### config.mk
export PLATFORM = asap7
export DESIGN_NAME = risk_job_scheduler
export DESIGN_NICKNAME = d
export VERILOG_FILES = /design/src/rtl/risk_job_scheduler.sv
export SDC_FILE = /design/constraint.sdc
export NUM_CORES = 1
export LEC_CHECK = 0
export BUFFER_PORTS_ARGS = -buffer_cell BUFx4_ASAP7_75t_R
export CAP_MARGIN = 5
export CORE_MARGIN = 1
export CORE_UTILIZATION = 55
export CORNER = WC
export CTS_BUF_LIST = BUFx16f_ASAP7_75t_R
export CTS_CLUSTER_DIAMETER = 15
export DETAILED_ROUTE_END_ITERATION = 12
export PLACE_DENSITY = 0.84
export SLEW_MARGIN = 20
export SYNTH_ARGS = -nofsm -noshare
export SYNTH_HDL_FRONTEND = slang
export SYNTH_SLANG_ARGS = --single-unit
### constraint.sdc
# times in ps, capacitances in fF
create_clock -name CLK -period 1530 [get_ports CLK]
set_clock_uncertainty 15 [all_clocks]
set_input_delay 76.5 -clock CLK [delete_from_list [all_inputs] [get_ports CLK]]
set_output_delay 76.5 -clock CLK [all_outputs]
set_load 10 [all_outputs]
### src/rtl/risk_job_scheduler.sv
// Round-robin job sequencer in front of the shared Mu/Sigma/S risk datapath.
// Accepts one job at a time, issues NSTEPS back-to-back step requests and
// returns the sum of the NSTEPS datapath results with the requester ID.
module risk_job_scheduler #(
  parameter int unsigned W      = 18,
  parameter int unsigned NSTEPS = 256
) (
  input  logic                          CLK,
  input  logic                          iRstN,
  input  logic [1:0]                    iReqValid,
  output logic [1:0]                    oReqReady,
  input  logic [2*W-1:0]                iMuBus,
  input  logic [2*W-1:0]                iSigmaBus,
  input  logic [2*W-1:0]                iSBus,
  output logic [W-1:0]                  oMu,
  output logic [W-1:0]                  oSigma,
  output logic [W-1:0]                  oS,
  output logic                          oDpStart,
  output logic [$clog2(NSTEPS)-1:0]     oStep,
  input  logic                          iDpValid,
  input  logic [W-1:0]                  iDpResult,
  output logic                          oRspValid,
  input  logic                          iRspReady,
  output logic                          oRspId,
  output logic [W+$clog2(NSTEPS)-1:0]   oRspSum,
  output logic                          oBusy,
  output logic                          oErr
);

  localparam int unsigned STW = $clog2(NSTEPS);
  localparam int unsigned SW  = W + STW;
  localparam int unsigned CW  = STW + 1;

  localparam logic [STW-1:0] LAST_STEP = STW'(NSTEPS - 1);
  localparam logic [CW-1:0]  LAST_RCV  = CW'(NSTEPS - 1);
  localparam logic [CW-1:0]  FULL_RCV  = CW'(NSTEPS);

  typedef enum logic [1:0] {IDLE, ISSUE, DRAIN, DONE} state_t;

  state_t         state_q, state_d;
  logic           rr_q;
  logic           grant;
  logic           accept;
  logic           take;
  logic           err_set;
  logic [1:0]     ready;
  logic [STW-1:0] step_q;
  logic [CW-1:0]  rcv_q;
  logic [SW-1:0]  acc_q;
  logic [W-1:0]   mu_q, sigma_q, s_q;
  logic           id_q;
  logic           dp_start_q, rsp_valid_q, busy_q, err_q;

  // Next-state, arbitration and accumulate/error qualifiers.
  always_comb begin
    state_d = state_q;
    ready   = 2'b00;
    grant   = rr_q;
    accept  = 1'b0;
    take    = 1'b0;
    err_set = 1'b0;
    case (state_q)
      IDLE: begin
        grant   = iReqValid[rr_q] ? rr_q : ~rr_q;
        err_set = iDpValid;
        if (iReqValid[grant] && iRstN) begin
          ready   = grant ? 2'b10 : 2'b01;
          accept  = 1'b1;
          state_d = ISSUE;
        end
      end
      ISSUE: begin
        take    = iDpValid && (rcv_q != FULL_RCV);
        err_set = iDpValid && !take;
        if (step_q == LAST_STEP) begin
          state_d = (take && rcv_q == LAST_RCV) ? DONE : DRAIN;
        end
      end
      DRAIN: begin
        take    = iDpValid && (rcv_q != FULL_RCV);
        err_set = iDpValid && !take;
        if (take && rcv_q == LAST_RCV) begin
          state_d = DONE;
        end
      end
      DONE: begin
        err_set = iDpValid;
        if (iRspReady) begin
          state_d = IDLE;
        end
      end
      default: state_d = IDLE;
    endcase
  end

  // State register with status outputs registered from the next state.
  always_ff @(posedge CLK or negedge iRstN) begin
    if (!iRstN) begin
      state_q     <= IDLE;
      dp_start_q  <= 1'b0;
      rsp_valid_q <= 1'b0;
      busy_q      <= 1'b0;
    end else begin
      state_q     <= state_d;
      dp_start_q  <= (state_d == ISSUE);
      rsp_valid_q <= (state_d == DONE);
      busy_q      <= (state_d != IDLE);
    end
  end

  // Latch the winning job's parameters and ID; advance the rr pointer.
  always_ff @(posedge CLK or negedge iRstN) begin
    if (!iRstN) begin
      mu_q    <= '0;
      sigma_q <= '0;
      s_q     <= '0;
      id_q    <= 1'b0;
      rr_q    <= 1'b0;
    end else if (accept) begin
      mu_q    <= iMuBus[grant*W +: W];
      sigma_q <= iSigmaBus[grant*W +: W];
      s_q     <= iSBus[grant*W +: W];
      id_q    <= grant;
      rr_q    <= ~grant;
    end
  end

  // Step issue counter, result counter and accumulator.
  always_ff @(posedge CLK or negedge iRstN) begin
    if (!iRstN) begin
      step_q <= '0;
      rcv_q  <= '0;
      acc_q  <= '0;
    end else if (accept) begin
      step_q <= '0;
      rcv_q  <= '0;
      acc_q  <= '0;
    end else begin
      if (state_q == ISSUE) begin
        step_q <= step_q + STW'(1);
      end
      if (take) begin
        rcv_q <= rcv_q + CW'(1);
        acc_q <= acc_q + SW'(iDpResult);
      end
    end
  end

  // Sticky flag for results that do not belong to an active job.
  always_ff @(posedge CLK or negedge iRstN) begin
    if (!iRstN) begin
      err_q <= 1'b0;
    end else if (err_set) begin
      err_q <= 1'b1;
    end
  end

  assign oReqReady = ready;
  assign oMu       = mu_q;
  assign oSigma    = sigma_q;
  assign oS        = s_q;
  assign oDpStart  = dp_start_q;
  assign oStep     = step_q;
  assign oRspValid = rsp_valid_q;
  assign oRspId    = id_q;
  assign oRspSum   = acc_q;
  assign oBusy     = busy_q;
  assign oErr      = err_q;

endmodule
==> results of run 1 <==
[how the worst max path moves through the flow]
stage	slack, ps	end	from	cells after the start
after global routing	820	oReqReady[0]	rr_q	5
final	843	oReqReady[0]	rr_q	5
after floorplan	865	oRspSum[22]	oRspSum[0]	12
after CTS	846	oReqReady[0]	rr_q	5
after detailed placement	875	oBusy	state_q[1]	9
after global placement	880	oBusy	state_q[1]	9
[layer usage]
layer	track usage [%]	part of all wire [%]	vias up
M3	21.7	48	552
M1	-	-	2995
M2	25.3	34	4195
M7	0	0	-
M5	5.61	8.1	0
M4	3.26	10	166
M6	0	0	0
[critical path, delay by kind of cell (launching register included)]
| kind | cells | cell delay, ps |
|---|---|---|
| flip-flops | 1 | 107 |
| AND/OR/NAND/NOR | 2 | 86 |
| AO/OA/AOI/OAI | 1 | 108 |
| buffers and inverters | 2 | 201 |
[power by group through the flow]
stage               sequential [uW]  combinational [uW]  clock, uW
floorplan                       122                 223          0
global placement                126                 282          0
detailed placement              127                 284          0
CTS                             126                 284       56.2
global route                    128                 293       58.2
finish                          126                 283       55.9
[per-stage QoR]
stage                     hold slack, ps  cells  total power (uW)  worst slack [ps]  cell area (sq um)
final                               11.4   1174               465               843                131
after global routing                13.4   1174               480               820                131
after CTS                           13.9   1174               467               846                131
after detailed placement            68.6   1159               411               875                127
after global placement              67.8   1159               409               880                127
after floorplan                     33.3    866               345               865                104
[cell usage in the layout (no fill, tap or decap), types with 3 or more instances in the layout]
master / instances
INVx1: 165
AO21x1: 34
DFFASRHQNx1: 105
NAND2x1: 72
OA211x2: 64
AO221x1: 6
BUFx4: 226
AO22x1: 3
TIEHIx1: 105
OA21x2: 18
NOR2x1: 12
MAJx2: 12
AND2x2: 31
OR3x1: 12
OR2x2: 9
BUFx2: 4
OR4x1: 5
AND3x1: 31
XNOR2x2: 25
INVx2: 5
AOI21x1: 64
AO32x1: 5
OAI21x1: 25
XOR2x2: 6
AOI211x1: 3
BUFx16f: 9
[kinds of logic after synthesis]
family | after synthesis | synth area share [%]
buffers and inverters | 203 | 10.1
other | 1 | 0.0441
AND/OR/NAND/NOR | 181 | 16.5
XOR/XNOR | 32 | 5.19
flip-flops | 105 | 40.2
AO/OA/AOI/OAI | 227 | 26.2
adder cells (fa/ha/maj) | 13 | 1.79
[sequential cells by signal (all words and copies together) (netlist names)]
signal,flops
oBusy,1
oDpStart,1
oErr,1
oMu,18
oRspId,1
oRspSum,26
oRspValid,1
oS,18
oSigma,18
oStep,8
rcv_q,9
rr_q,1
state_q,2
[layout make-up]
| class | count | area, sq um | share of cell area (%) |
|---|---|---|---|
| timing repair buffer | 233 | 23.7 | 18.2 |
| inverter | 165 | 7.22 | 5.52 |
| clock inverter | 6 | 0.365 | 0.279 |
| tie | 105 | 4.59 | 3.51 |
| clock buffer | 9 | 2.89 | 2.21 |
| multi-input combinational | 453 | 49.2 | 37.7 |
| tap | 98 | 2.86 | 2.19 |
| sequential | 105 | 39.8 | 30.5 |
==> summary.txt, run 1 <==
Global routing
  • Gr usage total: 11.3%
  • First-pass GRT wire length: around 3.5 mm
  • Largest net degree at the start of global routing: 80
  • GRT overflow: 0
  • Vias in the first global route: 7,102

Placed design
  • GP Congestion: between 0.5 and 0.6
  • Final HPWL DP: around 1.7 mm
  • Port-buffer cells: ~230

Route
  • M4 WL post-DR: 229 um
  • First DRT Iteration DRCs: between 200 and 250
  • Drt drc: 0
  • Vias/cell: between 6 and 7
  • DRT M2 WL: roughly 760 um
  • Final wirelength: 2.23 mm
  • Antenna Nets Post-Route: 0
  • Routed vias: 7,908
  • M3 wire length: ~1.1 mm
  • DR pass1 iterations: 4
  • Routed wire length per instance: 1.90 um

Clock network
  • Worst-skew pair later-pin latency: 67 ps
  • Worst-path clk slew: 18 ps
  • CTS max path bufs: 2
  • CTS tree: done
  • Cts hold-fix bufs: 0
  • CTS Buf Count: 9
  • Number of setup buffers added after CTS: 0
  • H-tree Lvls: 3
  • TritonCTS Sinks: 105
  • Post-CTS Resized: 0
  • Root Driver: BUFx16f

Worst setup path
  • Data arrival, critical path: ~600 ps
  • CP max FO: 77
  • Worst path slowest cell: BUFx5
  • Crit path capture type: output pin
  • FF-to-FF End: oBusy
  • Cells on worst reg2reg path: 9
  • CP Class: flip-flop to output pin
  • R2r startpoint: state_q[1]
  • Worst-path cell chain: NOR2x1 > AO21x2 > BUFx5 > AND2x2 > BUFx4
  • Slowest stage delay, CP: about 150 ps
  • R2R setup slack: 871 ps
  • CP Launch Type: flip-flop
  • Critical path required time: 1439 ps

Final layout
  • Post-layout util: approximately three quarters
  • Synthesis-to-layout area growth: 31.9%
  • Share of layout cells above drive strength 1: 39.2%
  • Filler instances: between 900 and 1k
  • # diodes: 0
  • NumNets Final: approximately 1.2k

Power and ir drop
  • P_leak: approximately 1.4 uW
  • Clock share of power: around an eighth
  • Int Pwr: 242 uW
  • IR drop worst, VDD: approximately 1.4 mV
  • NetSw: about 220 uW
  • Pwr/cell area: between 3000 and 4000 nW/um^2
  • Logic pwr share: around 60%
  • Reg power frac: between 20% and 30%
  • Switching share of total power: a little under half

Floorplanning
  • Die W: between 15 and 20 um
  • IO Count: ~230
  • Row count: about 50
  • Initial core utilization: a little under three fifths
  • DIE AREA: about 240 sq um
  • Core Region: 177 sq um
  • Die height: around 15 um

Synth
  • Syn Inst Count: 762
  • Sequential element share of the synthesized area: between 40 and 50%
  • Ys Warns: 1
  • Async SR Flop Fraction: 100%
  • Synth cell types: 36
  • Area contributors post-synth: DFFASRHQNx1 40%, AOI21x1 7.5%, OA211x2 7.5%
  • Synth Cell Area: slightly below 100 sq um
  • FF+latch count, synth: about 110
  • Most numerous cell in the Yosys netlist: INVx1
  • Most used DFF post-synth: DFFASRHQNx1
  • Most common library cells after synthesis: 165 x INVx1, 105 x DFFASRHQNx1, 72 x NAND2x1
  • Share of the synthesized area in the top cell type: 40.2%
  • Largest area contributor in the synthesized netlist: DFFASRHQNx1
  • Syn Area/Cell: about 0.13 sq um

Timing
  • Final period util: between 40 and 50%
  • Final setup viols: 0
  • Fin Setup TNS: 0 ps
  • Min Clock Period, post-route: 687 ps
  • RSZ-0062 raised after global routing: no
  • Slew headroom: between 20% and 30%
  • Worst Max-Slew Pin Slew: between 200 and 300 ps
  • Final count of pins violating max slew: 0
  • FMAX: between 1000 and 1500 MHz
  • Hold Violations, Final: 0

Flow run
  • Number of max-cap violations: 0

Hold path
  • Hold WC Path Type: input port to asynchronous set/reset pin

Run status
  • Status: finished, final reports clean
Power figures use the tool's default switching activity.
==> inputs of run 2 (changes only) <==
Settings changed: CORE_UTILIZATION 55 to 49, PLACE_DENSITY 0.84 to 0.8.
Clock period 1530 ps to 590 ps, I/O delays scaled along.
==> run 2 against run 1 <==
Effect of this change:
- register-to-register slack got worse by 870 ps
- global-route usage fell by 0.92 points
- total power rose to 2.6 times the previous value
- routed wire length rose by 2.2%
- final cell count rose by 2.5%
- the flow now finishes with violations (setup timing)
- first-iteration DRC count fell by 27%
- critical path depth rose by 7
- cell area rose by 2.2%
- flip-flop and latch count did not move
==> summary.txt, run 2 (synthesis gave the netlist of run 1 again) <==
Route
  • Drt drc: 0 (unchanged)
  • M4 WL post-DR: 197 um (-14%)
  • First DRT Iteration DRCs: 175 (-27%)
  • Final wirelength: 2.28 mm (+2.2%)
  • Routed vias: 7,945 (+0.47%)
  • Max Used Layer: M5
  • DR pass1 iterations: 4 (unchanged)
  • M3 wire length: 1.17 mm (+11%)
  • Vias/cell: 6.60 (-2.0%)
  • Routed wire length per instance: 1.89 um (-0.22%)
  • DRT M2 WL: 766 um (+1.2%)
  • Antenna Nets Post-Route: 0 (unchanged)

Clock network
  • Root Driver: BUFx16f
  • H-tree Lvls: 3 (unchanged)
  • CTS tree: done
  • CTS Buf Count: 9 (unchanged)
  • TritonCTS Sinks: 105 (unchanged)
  • Worst-skew pair later-pin latency: 67 ps (about the same)
  • CTS max path bufs: 2 (unchanged)
  • Worst-path clk slew: 18 ps (about the same)

Timing
  • Final setup viols: 2 (+2)
  • Worst Max-Slew Pin Slew: 203 ps (-47.3 ps)
  • Slew headroom: 36.5% (+15 points)
  • FMAX: approximately 1700 MHz
  • Worst Slack Setup Final: -3.78 ps (-847 ps)
  • Final count of pins violating max slew: 0 (unchanged)
  • Fin Setup TNS: -5.63 ps (-5.63 ps)
  • RSZ-0062 raised after global routing: yes
  • Hold Violations, Final: 0 (unchanged)
  • Min Clock Period, post-route: around 590 ps
  • Final period util: 101%
  • Hold slack: 15.3 ps (+3.93 ps)

Floorplanning
  • Core Region: 199 sq um (+12%)
  • Die height: 16.2 um (+5.2%)
  • DIE AREA: 263 sq um (+11%)
  • Die W: 16.2 um (+5.2%)
  • IO Count: 227 (unchanged)
  • Row count: 52 (+6.1%)
  • Initial core utilization: 49.9% (-6.0 points)

Worst setup path
  • CP Launch Type: flip-flop
  • FF-to-FF End: oRspSum[20]
  • Critical path required time: 608 ps (-830 ps)
  • Crit path capture type: flip-flop
  • Cells on worst reg2reg path: 12 (+3)
  • CP Class: flip-flop to flip-flop
  • Crit path launch: oRspSum[0]
  • R2r startpoint: oRspSum[0]
  • Setup crit end: oRspSum[20]
  • R2R setup slack: -4 ps (-875 ps)
  • CP max FO: 4 (-95%)
  • Data arrival, critical path: 612 ps (+16 ps)

Final layout
  • Final non-filler cell total: 1,203 (+2.5%)
  • Synthesis-to-layout area growth: 34.8%
  • Number of flip-flops under the largest register name: 26 (unchanged)
  • Multi-input gate area: 49.3 sq um (+0.15%)
  • NumNets Final: 1,228 (+1.9%)
  • Most common cell after layout, fill and taps aside: BUFx4
  • # diodes: 0 (unchanged)
  • Commonest non-fill, non-tap cells in the layout: 226 x BUFx4, 160 x INVx1, 105 x DFFASRHQNx1, 105 x TIEHIx1, 72 x NAND2x1
  • Filler instances: 1,081 (+12%)
  • Storage cell area: 39.8 sq um (unchanged)
  • Share of layout cells above drive strength 1: 41.0% (+1.8 points)

Run status
  • Failing checks: setup timing
  • Status: finished, violations left

Placed design
  • Dpl cells: 1,179 (+1.7%)
  • Pre-CTS setup slack: -3.88 ps (-879 ps)
  • Final HPWL DP: 1.79 mm (+2.6%)
  • GP Congestion: 0.574 (+4.8%)
  • Port-buffer cells: 226 (unchanged)

Power and ir drop
  • IR drop worst, VDD: 2.93 mV (+110%)
  • P_leak: 1.47 uW (+3.8%)
  • Total power: 1220 uW (+160%)
  • Pwr/cell area: 9140 nW/um^2 (+160%)

Global routing
  • First-pass GRT wire length: 3.59 mm (+1.2%)
  • Gr usage total: 10.4% (-0.92 points)
  • Vias in the first global route: 7,616 (+7.2%)
  • Largest net degree at the start of global routing: 60 (-25%)
  • GRT overflow: 0 (unchanged)

Hold path
  • Hold WC Path Type: input port to flip-flop
  • Hold Crit Depth: 3

Flow run
  • Number of max-cap violations: 0 (unchanged)
==> run 2: changes by cell type in the layout (fill, tap and decap cells not counted), moves of 2 or more <==
| cell | change |
|---|---|
| INVx3 | +2 |
| BUFx6f | +2 |
| BUFx2 | +14 |
| INVx1 | -5 |
| BUFx12f | +2 |
| BUFx3 | +6 |
==> run 2: final cells by class <==
class                      instances  share of cell area [%]
clock buffer                       9                    2.16
timing repair buffer             256                    19.4
tie                              105                    3.44
tap                              104                    2.27
sequential                       105                    29.8
inverter                         165                    5.50
clock inverter                     6                   0.480
multi-input combinational        453                    36.9
==> run 2: how the worst min path moves through the flow <==
| stage | start | slack (ps) | endpoint |
|---|---|---|---|
| 6_report | iDpResult[1] | 15 | oRspSum[1] |
| 3_3_place_gp | iRstN | 46 | rcv_q[6] |
| 5_1_grt | iDpResult[1] | 16 | oRspSum[1] |
| 3_5_place_dp | iRstN | 46 | rcv_q[5] |
| 2_1_floorplan | iRstN | -14 | oBusy |
| 4_1_cts | iDpResult[1] | 14 | oRspSum[1] |
==> run 2: report_power, final <==
part	switching, uW	internal (uW)
logic	456	289
registers	62.9	263
clock network	62.8	85.1
total	582	637
==> run 2: critical path, stage by stage (launching register included) <==
cell	delay (ps)
DFFASRHQNx1	97
INVx3	17
AND2x4	30
FAx1	40
INVx1	25
MAJx2	46
AO221x1	59
AO31x2	35
AND3x1	27
OA21x2	43
OA211x2	52
XNOR2x2	44
AND2x2	28
==> run 2: per-layer routing <==
metal / GRT usage [%] / up-vias
M1: - / 3040
M2: 21.3 / 4263
M3: 22.3 / 478
M4: 3.42 / 164
M5: 3.66 / 0
M6: 0 / 0
M7: 0 / -
==> run 2: through the flow <==
| step | cell area [sq um] | util, % |
|---|---|---|
| after global routing | 134 | 67.3 |
| after floorplan | 104 | - |
| after CTS | 133 | 66.9 |
| final | 134 | 67.3 |
| after detailed placement | 129 | 64.9 |
| after global placement | 129 | 64.9 |
==> run 2: what timing repair did <==
action | in CTS | in global routing
hold endpoints to repair | 26 | 0
setup buffers | 2 | 2
gates cloned | 0 | 0
setup endpoints to repair | 3 | 9
resized for setup | 0 | 1
pin swaps | 7 | 4
hold buffers | 3 | 0
==> inputs of run 3 (changes only) <==
Settings changed: CELL_PAD_IN_SITES_DETAIL_PLACEMENT set to 0, CELL_PAD_IN_SITES_GLOBAL_PLACEMENT set to 1, CORE_UTILIZATION 49 to 37, PLACE_DENSITY 0.8 to not set, PLACE_DENSITY_LB_ADDON set to 0.1.
==> run 3 against run 2 <==
Effect of this change:
- the run now ends clean
- utilization down 16 points
- flip-flop and latch count unchanged
- sequential share of layout area down 0.13 points
- critical path depth unchanged
- routed wire length up 6.9%
- final cell count up 1.9%
- critical path type unchanged
==> summary.txt, run 3 (synthesis gave the netlist of run 1 again) <==
Run status
  • Status: finished, final reports clean

Final layout
  • NumNets Final: 1,234 (+0.49%)
  • Most common cell after layout, fill and taps aside: BUFx4
  • Number of flip-flops under the largest register name: 26 (unchanged)
  • Post-layout util: 50.8% (-16 points)
  • # diodes: 0 (unchanged)
  • Synthesis-to-layout area growth: 35.4%
  • Final non-filler cell total: 1,226 (+1.9%)
  • Share of layout cells above drive strength 1: 41.5% (+0.46 points)
  • Commonest non-fill, non-tap cells in the layout: 225 x BUFx4, 160 x INVx1, 105 x DFFASRHQNx1, 105 x TIEHIx1, 72 x NAND2x1

Floorplanning
  • Row count: 60 (+15%)
  • Die height: 18.4 um (+13%)
  • Initial core utilization: 37.5% (-12 points)
  • IO Count: 227 (unchanged)
  • DIE AREA: 337 sq um (+28%)
  • Core Region: 264 sq um (+33%)
  • Die W: 18.4 um (+13%)

Worst setup path
  • Worst path top cell family by delay: compound AO/OA/AOI/OAI gates
  • R2r startpoint: oRspSum[0]
  • Setup crit end: oRspSum[20]
  • Crit path capture type: flip-flop
  • Critical path required time: 612 ps (+4 ps)
  • Worst path bufs/invs: 2 (unchanged)
  • CP max FO: 4 (unchanged)
  • Slowest stage delay, CP: 96 ps (about the same)
  • Cells on worst reg2reg path: 12 (unchanged)
  • Data arrival, critical path: 602 ps (-10 ps)
  • CP Class: flip-flop to flip-flop
  • Worst path slowest cell: DFFASRHQNx1
  • Stages on worst setup path: 12 (unchanged)
  • Worst-path cell chain: INVx3 > AND2x4 > FAx1 > INVx1 > MAJx2 > AO221x1 > AO31x2 > AND3x2 > OA21x2 > OA211x2 > XNOR2x2 > AND2x2
  • Crit path launch: oRspSum[0]
  • CP Launch Type: flip-flop
  • R2R setup slack: 10 ps (+14 ps)
  • FF-to-FF End: oRspSum[20]

Clock network
  • CTS Buf Count: 9 (unchanged)
  • Worst-skew pair later-pin latency: 68 ps (about the same)
  • Root Driver: BUFx16f
  • CTS tree: done
  • Worst-path clk slew: 17 ps (about the same)
  • CTS max path bufs: 2 (unchanged)
  • H-tree Lvls: 3 (unchanged)
  • TritonCTS Sinks: 105 (unchanged)

Power and ir drop
  • Reg power frac: 26.6% (about the same)
  • Total power: 1230 uW (+0.40%)
  • Int Pwr: 640 uW (+0.44%)
  • Pwr/cell area: 9140 nW/um^2 (about the same)
  • Switching share of total power: 47.7% (about the same)
  • Clock share of power: 12.3% (+0.2 points)
  • Logic pwr share: 61.0% (about the same)
  • NetSw: 584 uW (+0.36%)
  • P_leak: 1.48 uW (+0.44%)
  • IR drop worst, VDD: 3.66 mV (+25%)

Global routing
  • Gr usage total: 8.70% (-1.7 points)
  • GRT overflow: 0 (unchanged)
  • First-pass GRT wire length: 3.78 mm (+5.3%)
  • Largest net degree at the start of global routing: 43 (-28%)
  • Vias in the first global route: 7,352 (-3.5%)

Timing
  • Hold slack: 11.4 ps (-3.95 ps)
  • Min Clock Period, post-route: 580 ps (-13.6 ps)
  • Slew headroom: 31.2% (-5.2 points)
  • RSZ-0062 raised after global routing: yes
  • Final count of pins violating max slew: 0 (unchanged)
  • Final setup viols: 0 (-2)
  • Final period util: 98.3% (-2.3 points)
  • Worst Slack Setup Final: 9.86 ps (+13.6 ps)
  • Worst Max-Slew Pin Slew: 220 ps (+16.7 ps)
  • Hold Violations, Final: 0 (unchanged)
  • FMAX: 1720 MHz (+2.4%)

Route
  • First DRT Iteration DRCs: 180 (+2.9%)
  • Final wirelength: 2.44 mm (+6.9%)
  • DRT M2 WL: 952 um (+24%)
  • Routed wire length per instance: 1.99 um (+4.9%)
  • Drt drc: 0 (unchanged)
  • Antenna Nets Post-Route: 0 (unchanged)
  • Routed vias: 7,954 (+0.11%)
  • M4 WL post-DR: 231 um (+17%)
  • Vias/cell: 6.49 (-1.8%)
  • M3 wire length: 1.07 mm (-9.1%)
  • DR pass1 iterations: 4 (unchanged)

Hold path
  • Hold WC Path Type: input port to flip-flop

Placed design
  • Final HPWL DP: 1.87 mm (+4.7%)
  • Pre-CTS setup slack: 0.184 ps (+4.07 ps)
  • Dpl cells: 1,204 (+2.1%)
  • Port-buffer cells: 226 (unchanged)
  • GP Congestion: 0.530 (-7.6%)

Flow run
  • Number of max-cap violations: 0 (unchanged)
-- run 3: cell types whose count changed in the layout (fill, tap and decap cells not counted), sizes merged --
cell	previous run	this run
BUF	265	271
INV	170	172
CKINVDC	1	0
-- run 3: area by class of cell --
type,instances,area (sq um)
Clock buffer,9,2.89
Multi-Input combinational cell,453,49.3
Sequential cell,105,39.8
Inverter,165,7.35
Fill cell,1529,130
Tie cell,105,4.59
Clock inverter,7,0.481
Timing Repair Buffer,262,26.2
Tap cell,120,3.50
-- run 3: metal layers --
metal | vias to the layer above | global-route usage, % | share of wire, %
M4 | 168 | 3.66 | 9.5
M2 | 4302 | 19.7 | 39
M6 | 0 | 0 | 0
M7 | - | 0 | 0
M5 | 6 | 4.36 | 7.6
M1 | 3054 | - | -
M3 | 424 | 15.6 | 44
-- run 3: what timing repair did --
action                                  4_1_cts  5_1_grt
endpoints found under the setup margin        3       11
gates resized for setup                       0        4
hold buffers                                  3        0
hold endpoints to repair                     31        0
setup buffers                                 2        1
cloned                                        0        0
pin swaps                                     3        7
-- run 3: worst min-delay path by stage --
stage	startpoint	end	slack, ps	cells after the start
6_report	iDpResult[1]	oRspSum[1]	11	3
5_1_grt	iSigmaBus[35]	oSigma[17]	12	4
4_1_cts	iDpResult[1]	oRspSum[1]	9	3
3_5_place_dp	iRstN	oRspSum[11]	37	1
3_3_place_gp	iRstN	oRspSum[11]	36	1
2_1_floorplan	iRstN	oBusy	-14	0
-- run 3: power by group through the flow --
stage          Combinational, uW  Clock (uW)  Sequential, uW
2_1_floorplan                578           0             319
3_3_place_gp                 750           0             329
3_5_place_dp                 750           0             329
4_1_cts                      753         153             327
5_1_grt                      778         159             332
6_report                     748         151             326
-- run 3: worst register-to-register path: cells and delay by family (launching register included) --
kind,cells,stage delay [ps]
AO/OA/AOI/OAI,4,185
XOR/XNOR,1,45
adder cells (fa/ha/maj),2,81
buffers and inverters,2,41
flip-flops,1,96
AND/OR/NAND/NOR,3,88
-- run 3: metrics by stage --
step	instance area (sq um)	TNS, ps
2_1_floorplan	104	-97.2
3_3_place_gp	130	-0.195
3_5_place_dp	130	0
4_1_cts	134	0
5_1_grt	134	-26.5
6_report	134	0
